--- src/rtl/vga_timing_gen.sv ---
// rtl/vga_timing_gen.sv - 640x480@60 VGA timing generator from a 50 MHz clock
// Counters advance every other Clk; syncs/blank are registered from next-state counts.
module vga_timing_gen #(
   parameter int unsigned H_VISIBLE = 640,
   parameter int unsigned H_FRONT   = 16,
   parameter int unsigned H_SYNC    = 96,
   parameter int unsigned H_BACK    = 48,
   parameter int unsigned V_VISIBLE = 480,
   parameter int unsigned V_FRONT   = 10,
   parameter int unsigned V_SYNC    = 2,
   parameter int unsigned V_BACK    = 33
) (
   input  logic       Clk,
   input  logic       Reset_n,
   output logic       pixel_clk,
   output logic       hs,
   output logic       vs,
   output logic       blank_n,
   output logic       sync_n,
   output logic [9:0] DrawX,
   output logic [9:0] DrawY,
   output logic       frame_start
);

   localparam logic [9:0] H_VIS_END    = 10'(H_VISIBLE);
   localparam logic [9:0] H_SYNC_START = 10'(H_VISIBLE + H_FRONT);
   localparam logic [9:0] H_SYNC_END   = 10'(H_VISIBLE + H_FRONT + H_SYNC);
   localparam logic [9:0] H_TOTAL      = 10'(H_VISIBLE + H_FRONT + H_SYNC + H_BACK);
   localparam logic [9:0] V_VIS_END    = 10'(V_VISIBLE);
   localparam logic [9:0] V_SYNC_START = 10'(V_VISIBLE + V_FRONT);
   localparam logic [9:0] V_SYNC_END   = 10'(V_VISIBLE + V_FRONT + V_SYNC);
   localparam logic [9:0] V_TOTAL      = 10'(V_VISIBLE + V_FRONT + V_SYNC + V_BACK);

   logic       ph;
   logic [9:0] hc;
   logic [9:0] vc;
   logic [9:0] hc_nxt;
   logic [9:0] vc_nxt;
   logic       h_last;
   logic       v_last;
   logic       wrap;

   // End-of-line/frame detected as count+1 == total so no subtraction is needed.
   assign h_last = ((hc + 10'd1) == H_TOTAL);
   assign v_last = ((vc + 10'd1) == V_TOTAL);
   assign wrap   = ph & h_last & v_last;

   always_comb begin
      hc_nxt = hc;
      vc_nxt = vc;
      if (ph) begin
         if (h_last) begin
            hc_nxt = 10'd0;
            vc_nxt = v_last ? 10'd0 : vc + 10'd1;
         end else begin
            hc_nxt = hc + 10'd1;
         end
      end
   end

   always_ff @(posedge Clk or negedge Reset_n) begin
      if (!Reset_n) begin
         ph          <= 1'b0;
         hc          <= 10'd0;
         vc          <= 10'd0;
         hs          <= 1'b1;
         vs          <= 1'b1;
         blank_n     <= 1'b1;
         frame_start <= 1'b0;
      end else begin
         ph          <= ~ph;
         hc          <= hc_nxt;
         vc          <= vc_nxt;
         hs          <= ~((hc_nxt >= H_SYNC_START) && (hc_nxt < H_SYNC_END));
         vs          <= ~((vc_nxt >= V_SYNC_START) && (vc_nxt < V_SYNC_END));
         blank_n     <= (hc_nxt < H_VIS_END) && (vc_nxt < V_VIS_END);
         frame_start <= wrap;
      end
   end

   assign pixel_clk = ph;
   assign sync_n    = 1'b0;
   assign DrawX     = hc;
   assign DrawY     = vc;

endmodule
--- config.mk ---
export PLATFORM = ihp-sg13g2
export DESIGN_NAME = vga_timing_gen
export DESIGN_NICKNAME = d
export VERILOG_FILES = /design/src/rtl/vga_timing_gen.sv
export SDC_FILE = /design/constraint.sdc
export NUM_CORES = 1
export LEC_CHECK = 0
export ABC_AREA = 1
export BUFFER_PORTS_ARGS = -buffer_cell sg13g2_buf_2
export CORE_UTILIZATION = 25
export DETAILED_ROUTE_END_ITERATION = 6
export GPL_TIMING_DRIVEN = 0
export PLACE_DENSITY_LB_ADDON = 0.3
export SLEW_MARGIN = 30
export SYNTH_ARGS = -nofsm -noshare
export SYNTH_HDL_FRONTEND = slang
export SYNTH_SLANG_ARGS = --single-unit
--- constraint.sdc ---
create_clock -name Clk -period 1.3 [get_ports Clk]
set_input_delay 0.195 -clock Clk [delete_from_list [all_inputs] [get_ports Clk]]
set_output_delay 0.195 -clock Clk [all_outputs]
set_load 0.05 [all_outputs]
==> impl_metrics.json, run 1 <==
{
  "hold_class": "reg2reg",
  "holdCritStartpoint": "DrawY[3]",
  "cp.arrival_ns": 1.53,
  "hold_buffers": 0,
  "clock_latency_ns": 0.20,
  "r2r_end": "hs",
  "violations": "negative setup slack",
  "gr-total-overflow": 0,
  "grt_first_pass_wirelength_um": 7750,
  "wl_um": 4940,
  "path_clk_slew_ns": 0.05,
  "final_util_pct": 35.1,
  "setup_viol": 5,
  "slew_violations": 0,
  "powerDensity_nw_per_um2": 422,
  "synth_fp_nets": 167,
  "dpl.cell_count": 198,
  "n_antenna_cell": 0,
  "viasPerCell": 5.06,
  "start_util_pct": 26.1,
  "dieArea_um2": 17700,
  "post-dp-hpwl_um": 3420,
  "rows": 25,
  "outcome": "complete, but fails checks",
  "max_freq_mhz": 688,
  "drv_fanout": 0,
  "slew_headroom_pct": 90.0,
  "crit_type": "reg2reg",
  "synthesis.area_um2": 2400,
  "place.gp.congestion": 0.455,
  "hold_path_end": "DrawY[3]",
  "cts_root_buf": "buf_4",
  "wl_metal3_um": 2190,
  "crit_top_cell": "buf_1",
  "postSynthCellCount": 165,
  "ys_seq_elements": 25,
  "grt_max_degree": 9,
  "drive_above_1_share_pct": 33.1,
  "io_buffers": 26,
  "io_pins": 28,
  "cts_buffer_depth": 2,
  "drtIter0Drc": 52,
  "die_x_um": 133,
  "r2r_cells": 15,
  "cts_buffers": 5,
  "fin_ws_ns": -0.153,
  "avgRoutedWirePerCell_um": 20.2,
  "design_area_um2": 3230,
  "tightest_slew_ns": 0.250,
  "rsz0062_at_grt": "true",
  "grt_pass1_vias": 1283,
  "critPathCaptureType": "flip-flop",
  "fin_hold_ws_ns": 0.305,
  "syn_avg_cell_area_um2": 14.6,
  "ir_worst_vdd_mv": 3.60,
  "drtAntennaViolNets": 0,
  "worst-r2r-setup-slack_ns": -0.15,
  "cts_tree": "done",
  "critPathLaunchType": "flip-flop",
  "drc": 0,
  "finalClockSkew_ns": 0.00832,
  "taps": 0,
  "die_h_um": 133,
  "cpPeakStageDelay_ns": 0.20,
  "place_ws_ns": -0.460,
  "design.core.area_um2": 9210,
  "crit_chain": "nand3_1 -> buf_1 -> buf_1 -> buf_1 -> buf_1 -> buf_1 -> buf_1 -> buf_1 -> buf_1 -> buf_2 -> nor2_2 -> a21oi_2 -> a21oi_2 -> and3_1 -> nor3_1",
  "rr_startpoint": "DrawX[0]",
  "crit_slowest_cell": "dfrbpq_2",
  "final_cells": 245,
  "p_leak_nw": 384,
  "dpl_cell_area_um2": 2710,
  "cap_violations": 0,
  "grt_util_all_layers_pct": 3.96,
  "wl_metal4_um": 22,
  "whs_path_depth": 1,
  "ys_seq_area_share_pct": 51.0,
  "hold_violations": 0,
  "antenna_found_initial": 0,
  "yosysWarningCount": 1,
  "vias": 1240,
  "period_needed_ns": 1.45,
  "nNetsFinal": 246,
  "htreeDepth": 2,
  "critical_path.max_fanout": 3,
  "drt-metal2-wl_um": 2730,
  "synth_cell_types": 21,
  "syn_to_final_growth_pct": 34.4,
  "critPathRequiredTime_ns": 1.38,
  "n_fill_cell": 638,
  "numClockSinks": 25,
  "fin_crit_sh_pct": 112,
  "first_pass_iters": 4
}
==> flip-flops by register name (all words and copies together), names as in the netlist <==
signal       flops
DrawX           10
DrawY           10
blank_n          1
frame_start      1
hs               1
pixel_clk        1
vs               1
==> per-layer routing <==
layer	global-route usage, %	up-vias	share of wire, %
Metal4	0	0	0.44
Metal1	-	693	-
Metal5	0	-	0
Metal3	6.40	11	44
Metal2	9.85	536	55
==> worst max-delay path by stage <==
stage	startpoint	end	slack [ns]	cells after the start
4_1_cts	DrawX[1]	vs	-0.15	12
5_1_grt	DrawX[0]	vs	-0.29	13
3_5_place_dp	DrawX[0]	vs	-0.46	12
6_report	DrawX[0]	hs	-0.15	15
2_1_floorplan	DrawX[0]	vs	-0.12	11
3_3_place_gp	DrawX[0]	vs	-0.25	11
==> cells in the final DEF (no fill, tap or decap), types with 7 or more instances in the layout <==
| cell | n |
|---|---|
| buf_1 | 40 |
| buf_2 | 31 |
| dfrbpq_1 | 15 |
| dfrbpq_2 | 10 |
| inv_1 | 29 |
| nand2_1 | 25 |
| nand2_2 | 7 |
| nand3_1 | 14 |
| nor2_2 | 14 |
| nor3_1 | 8 |
==> report_power, final <==
group | total (W) | switching (W) | internal [W]
Sequential | 0.00103 | 0 | 0.00103
Combinational | 0.0000180 | 0.0000145 | 0.00000349
Clock | 0.000321 | 0.000171 | 0.000149
Total | 0.00136 | 0.000186 | 0.00118
==> cells in the mapped netlist, drive strengths merged <==
| master | count | area share, % |
|---|---|---|
| nand2 | 32 | 9.8 |
| dfrbpq | 25 | 51 |
| a21oi | 7 | 2.6 |
| tielo | 1 | 0.30 |
| nor3 | 9 | 3.4 |
| xor2 | 3 | 1.8 |
| and3 | 1 | 0.53 |
| o21ai | 4 | 1.5 |
| nand4 | 4 | 1.8 |
| nand3 | 14 | 5.3 |
| xnor2 | 4 | 2.4 |
| buf | 3 | 2.3 |
| nand2b | 3 | 1.1 |
| nor2 | 19 | 6.5 |
| inv | 29 | 6.6 |
| nor2b | 7 | 2.9 |
==> timing repair <==
action,CTS,global route
endpoints found under the setup margin,13,16
setup buffers,39,12
gates resized for setup,15,19
cloned,0,0
pin swaps,12,10
==> logic make-up after synthesis <==
logic type	count (synthesis)	share of synthesized area, %
flip-flops	25	51.0
XOR/XNOR	7	4.23
other	1	0.302
buffers and inverters	32	8.91
AO/OA/AOI/OAI	11	4.15
AND/OR/NAND/NOR	89	31.4
==> critical path: cells and delay by family, from the launching register on <==
kind	cells	cell delay (ns)
buffers and inverters	9	0.63
AND/OR/NAND/NOR	4	0.37
flip-flops	1	0.20
AO/OA/AOI/OAI	2	0.16
==> metrics by stage <==
stage	total power, W	TNS, ns
floorplan	0.00104	-0.143
detailed placement	0.00106	-2.32
global placement	0.00105	-0.570
global route	0.00141	-1.97
CTS	0.00137	-0.424
finish	0.00136	-0.593
==> final cells by class <==
class                           instances  area [um^2]  share of cell area [%]
Clock inverter                          3         16.3                   0.506
Inverter                               29          163                    5.06
Buffer                                  3         54.4                    1.69
Multi-Input combinational cell        107         1040                    32.2
Sequential cell                        25         1240                    38.5
Clock buffer                            5         72.6                    2.25
Tie cell                                1         7.26                   0.225
Timing Repair Buffer                   72          633                    19.6
Power figures use the tool's default switching activity.
==> inputs of run 2 (changes only) <==
--- a/config.mk
+++ b/config.mk
@@ -7,7 +7,7 @@
 export LEC_CHECK = 0
 export ABC_AREA = 1
 export BUFFER_PORTS_ARGS = -buffer_cell sg13g2_buf_2
-export CORE_UTILIZATION = 25
+export CORE_UTILIZATION = 49
 export DETAILED_ROUTE_END_ITERATION = 6
 export GPL_TIMING_DRIVEN = 0
 export PLACE_DENSITY_LB_ADDON = 0.3
==> impl_metrics.json, run 2 (same netlist as run 1, synthesis figures left out) <==
{
  "fin_ws_ns": -0.186,
  "rows": 18,
  "drtAntennaViolNets": 0,
  "first_pass_iters": 4,
  "power_w": 0.00136,
  "grt_pass1_vias": 1185,
  "fin_crit_sh_pct": 114,
  "drtIter0Drc": 93,
  "grt_max_degree": 9,
  "period_needed_ns": 1.49,
  "drv_fanout": 0,
  "grt_util_all_layers_pct": 6.04,
  "fin_hold_ws_ns": 0.294,
  "violations": "negative setup slack",
  "rsz0062_at_grt": "true",
  "n_fill_cell": 237,
  "max_freq_mhz": 673,
  "drt-metal2-wl_um": 2740,
  "nNetsFinal": 236,
  "wl_um": 4960,
  "crit_chain": "buf_8 -> buf_1 -> inv_2 -> nor2_2 -> buf_8 -> buf_16 -> o21ai_1 -> nor2_2 -> nand2_2 -> nor2b_2 -> nand3_1 -> nor2b_1",
  "critPathCaptureType": "flip-flop",
  "io_buffers": 26,
  "cpPeakStageDelay_ns": 0.21,
  "r2r_end": "vs",
  "post-dp-hpwl_um": 3320,
  "cts_buffer_depth": 2,
  "critPathLaunchType": "flip-flop",
  "design.core.area_um2": 4740,
  "path_clk_slew_ns": 0.05,
  "r2r_cells": 12,
  "die_h_um": 105,
  "numClockSinks": 25,
  "wl_metal4_um": 246,
  "n_antenna_cell": 0,
  "cp.arrival_ns": 1.56,
  "worst-r2r-setup-slack_ns": -0.19,
  "hold_violations": 0,
  "finalClockSkew_ns": 0.00559,
  "cp_num_buf_inv": 5,
  "avgRoutedWirePerCell_um": 21.1,
  "htreeDepth": 2,
  "dpl.cell_count": 197,
  "gr-total-overflow": 0,
  "cts_buffers": 5,
  "setup_viol": 6,
  "die_x_um": 105,
  "cts_tree": "done",
  "layout_commonest_cell": "buf_1",
  "syn_to_final_growth_pct": 32.5,
  "drive_above_1_share_pct": 34.5,
  "tightest_slew_ns": 0.236,
  "path_delay_family": "buffers and inverters",
  "p_leak_nw": 116,
  "hold_class": "in2async",
  "ir_worst_vdd_mv": 4.02,
  "slew_violations": 0,
  "cap_violations": 0,
  "final_cells": 235,
  "drc": 0,
  "cts_root_buf": "buf_4",
  "rr_startpoint": "pixel_clk",
  "final_util_pct": 67.2,
  "crit_slowest_cell": "dfrbpq_1",
  "powerDensity_nw_per_um2": 427,
  "outcome": "complete, but fails checks",
  "io_pins": 28,
  "layout_common_cells": "32 x buf_1, 31 x inv_1, 28 x buf_2",
  "vias": 1325,
  "clock_latency_ns": 0.20,
  "viasPerCell": 5.64,
  "critPathRequiredTime_ns": 1.37,
  "place.gp.congestion": 0.472,
  "dieArea_um2": 11000,
  "crit_type": "reg2reg",
  "taps": 0,
  "hold_buffers": 0,
  "start_util_pct": 50.7,
  "slew_headroom_pct": 90.6,
  "place_ws_ns": -0.475,
  "wl_metal3_um": 1980,
  "grt_first_pass_wirelength_um": 7190,
  "critical_path.max_fanout": 8,
  "antenna_found_initial": 0
}
-- run 2: worst register-to-register path, stage delays in order, from the launching register on --
cell and delay, ns:
dfrbpq_1 0.21, buf_8 0.09, buf_1 0.17, inv_2 0.12, nor2_2 0.13, buf_8 0.11
buf_16 0.07, o21ai_1 0.09, nor2_2 0.09, nand2_2 0.07, nor2b_2 0.05, nand3_1 0.09
nor2b_1 0.07
-- run 2: what timing repair did --
item	in CTS	in global routing
endpoints found under the hold margin	0	0
setup endpoints to repair	13	10
setup buffers	14	16
resized for setup	12	23
gates cloned	0	0
pin swaps	11	16
-- run 2: layout make-up --
| type | count | area (um^2) | share of cell area [%] |
|---|---|---|---|
| buffer | 3 | 54.4 | 1.71 |
| clock buffer | 5 | 72.6 | 2.28 |
| clock inverter | 3 | 16.3 | 0.513 |
| inverter | 29 | 160 | 5.02 |
| multi-input combinational | 107 | 1060 | 33.2 |
| sequential | 25 | 1240 | 39.1 |
| tie | 1 | 7.26 | 0.228 |
| timing repair buffer | 62 | 572 | 18.0 |
-- run 2: per-stage QoR --
step	area [um^2]	setup TNS (ns)
3_3_place_gp	2650	-0.481
2_1_floorplan	2420	-0.143
5_1_grt	3180	-1.41
3_5_place_dp	2700	-2.57
4_1_cts	2940	-0.203
6_report	3180	-0.452
-- run 2: worst max path at each step --
| stage | start | endpoint | slack (ns) | cells past startpoint |
|---|---|---|---|---|
| 2_1_floorplan | DrawX[0] | vs | -0.12 | 11 |
| 3_3_place_gp | DrawX[0] | vs | -0.24 | 11 |
| 5_1_grt | DrawX[0] | vs | -0.27 | 12 |
| 6_report | pixel_clk | vs | -0.19 | 12 |
| 4_1_cts | DrawX[2] | vs | -0.13 | 11 |
| 3_5_place_dp | DrawX[0] | vs | -0.47 | 12 |
-- run 2: power by group --
group          internal [W]  switching, W
clock              0.000149      0.000167
sequential          0.00103             0
combinational    0.00000304     0.0000137
-- run 2: metal layers --
metal,global-route usage (%),share of wire (%),vias up
Metal4,0.134,5.0,0
Metal2,16.3,55,601
Metal1,-,-,675
Metal3,8.75,40,49
Metal5,0,0,-
==> inputs of run 3 (changes only) <==
--- a/config.mk
+++ b/config.mk
@@ -11,7 +11,8 @@
 export DETAILED_ROUTE_END_ITERATION = 6
 export GPL_TIMING_DRIVEN = 0
 export PLACE_DENSITY_LB_ADDON = 0.3
-export SLEW_MARGIN = 30
+export REMOVE_ABC_BUFFERS = 1
+export SLEW_MARGIN = 20
 export SYNTH_ARGS = -nofsm -noshare
 export SYNTH_HDL_FRONTEND = slang
 export SYNTH_SLANG_ARGS = --single-unit
==> impl_metrics.json, run 3 (same netlist as run 1, synthesis figures left out) <==
{
  "syn_to_final_growth_pct": 29.3,
  "grt_util_all_layers_pct": 6.02,
  "design_area_um2": 3110,
  "critPathRequiredTime_ns": 1.38,
  "dieArea_um2": 11000,
  "rr_startpoint": "DrawX[0]",
  "ir_worst_vdd_mv": 5.50,
  "start_util_pct": 50.7,
  "path_clk_slew_ns": 0.05,
  "max_freq_mhz": 683,
  "design.core.area_um2": 4740,
  "n_antenna_cell": 0,
  "r2r_cells": 13,
  "cp.arrival_ns": 1.54,
  "p_sw_share_pct": 13.7,
  "outcome": "complete, but fails checks",
  "critPathCaptureType": "flip-flop",
  "gr-total-overflow": 0,
  "critical_path.max_fanout": 7,
  "antenna_found_initial": 0,
  "first_pass_iters": 4,
  "finalClockSkew_ns": 0.00170,
  "cpPeakStageDelay_ns": 0.20,
  "cts_root_buf": "buf_4",
  "final_util_pct": 65.6,
  "setup_viol": 8,
  "drv_fanout": 0,
  "whs_path_depth": 1,
  "hold_path_end": "DrawX[3]",
  "crit_chain": "nand3_1 -> nor2_2 -> nand4_1 -> nor2_2 -> buf_8 -> inv_1 -> nand2_2 -> nand2_2 -> nor2b_2 -> nand2_2 -> nor2b_2 -> nand3_1 -> nor2b_1",
  "drc": 0,
  "cts_buffers": 5,
  "cap_violations": 0,
  "p_leak_nw": 118,
  "power_frac_seq_pct": 75.1,
  "hold_class": "reg2reg",
  "drtAntennaViolNets": 0,
  "io_pins": 28,
  "powerDensity_nw_per_um2": 439,
  "crit_slowest_cell": "dfrbpq_2",
  "nNetsFinal": 232,
  "taps": 0,
  "hold_buffers": 0,
  "grt_pass1_vias": 1179,
  "drive_above_1_share_pct": 35.9,
  "rows": 18,
  "cp_num_buf_inv": 2,
  "htreeDepth": 2,
  "layout_common_cells": "31 x buf_2, 29 x inv_1, 27 x buf_1",
  "tightest_slew_ns": 0.242,
  "comb_power_share_pct": 1.2,
  "grt_first_pass_wirelength_um": 7160,
  "clkPwrFrac_pct": 23.7,
  "worst-r2r-setup-slack_ns": -0.16,
  "numClockSinks": 25,
  "place.gp.congestion": 0.470,
  "avgRoutedWirePerCell_um": 21.1,
  "rsz0062_at_grt": "true",
  "layout_commonest_cell": "buf_2",
  "holdCritStartpoint": "DrawX[3]",
  "slew_headroom_pct": 90.4,
  "fin_crit_sh_pct": 113,
  "hold_violations": 0,
  "cts_tree": "done",
  "dpl_cell_area_um2": 2640,
  "crit_type": "reg2reg",
  "violations": "negative setup slack",
  "critPathLaunchType": "flip-flop",
  "drtIter0Drc": 46,
  "die_h_um": 105,
  "period_needed_ns": 1.46,
  "cts_buffer_depth": 2,
  "fin_ws_ns": -0.165,
  "clock_latency_ns": 0.20,
  "crit_top_cell": "nand2_2",
  "io_buffers": 26,
  "r2r_end": "vs",
  "slew_violations": 0,
  "vias": 1305,
  "power.switching_w": 0.000187,
  "post-dp-hpwl_um": 3320,
  "p_int_w": 0.00118,
  "wl_um": 4870,
  "path_delay_family": "simple AND/OR/NAND/NOR gates",
  "die_x_um": 105,
  "grt_max_degree": 9,
  "viasPerCell": 5.65
}
## run 3: cell types whose count changed in the layout (fill, tap and decap cells not counted), sizes merged
cell	previous run	this run
buf	70	66
## run 3: worst reg2reg max path, delay by kind of cell, from the launching register on
| kind | cells | stage delay, ns |
|---|---|---|
| simple gates | 11 | 0.98 |
| buf+inv | 2 | 0.17 |
| flops | 1 | 0.20 |
## run 3: cell type report
type	instances	area, um^2
Clock buffer	5	72.6
Clock inverter	3	16.3
Fill cell	252	1630
Inverter	29	163
Multi-Input combinational cell	107	1060
Sequential cell	25	1240
Tie cell	1	7.26
Timing Repair Buffer	61	548
## run 3: repair_timing
| item | 4_1_cts | 5_1_grt |
|---|---|---|
| endpoints found under the hold margin | 0 | 0 |
| resized for setup | 23 | 24 |
| setup buffers | 29 | 15 |
| cloned | 0 | 0 |
| setup endpoints to repair | 13 | 11 |
| pin swaps | 12 | 15 |
## run 3: power groups by stage
stage                     Combinational (W)  Sequential, W  Clock, W
final                             0.0000165        0.00103  0.000323
after global routing              0.0000183        0.00102  0.000362
after CTS                         0.0000168        0.00102  0.000329
after detailed placement          0.0000164        0.00104         0
after global placement            0.0000131        0.00104         0
after floorplan                  0.00000278        0.00104         0
## run 3: how the worst max path moves through the flow
stage | from | endpoint | slack [ns] | depth (start not counted)
2_1_floorplan | DrawX[0] | vs | -0.29 | 10
3_3_place_gp | DrawX[0] | vs | -0.36 | 11
3_5_place_dp | DrawX[0] | vs | -0.47 | 14
4_1_cts | DrawX[2] | vs | -0.15 | 11
5_1_grt | DrawX[6] | vs | -0.24 | 13
6_report | DrawX[0] | vs | -0.16 | 13
## run 3: layer usage
metal	routed length, um	vias up	track usage [%]
Metal1	-	666	-
Metal3	1910	27	8.58
Metal2	2820	612	16.5
Metal5	0	-	0
Metal4	146	0	0
## run 3: metrics by stage
| step | power [W] | hold WS (ns) | instances | TNS, ns | setup WS, ns |
|---|---|---|---|---|---|
| floorplan | 0.00104 | 0.292 | 162 | -0.962 | -0.291 |
| global placement | 0.00105 | 0.281 | 188 | -1.30 | -0.359 |
| detailed placement | 0.00105 | 0.301 | 196 | -2.18 | -0.469 |
| CTS | 0.00137 | 0.322 | 217 | -0.334 | -0.155 |
| global route | 0.00140 | 0.347 | 231 | -1.22 | -0.236 |
| finish | 0.00136 | 0.329 | 231 | -0.528 | -0.165 |
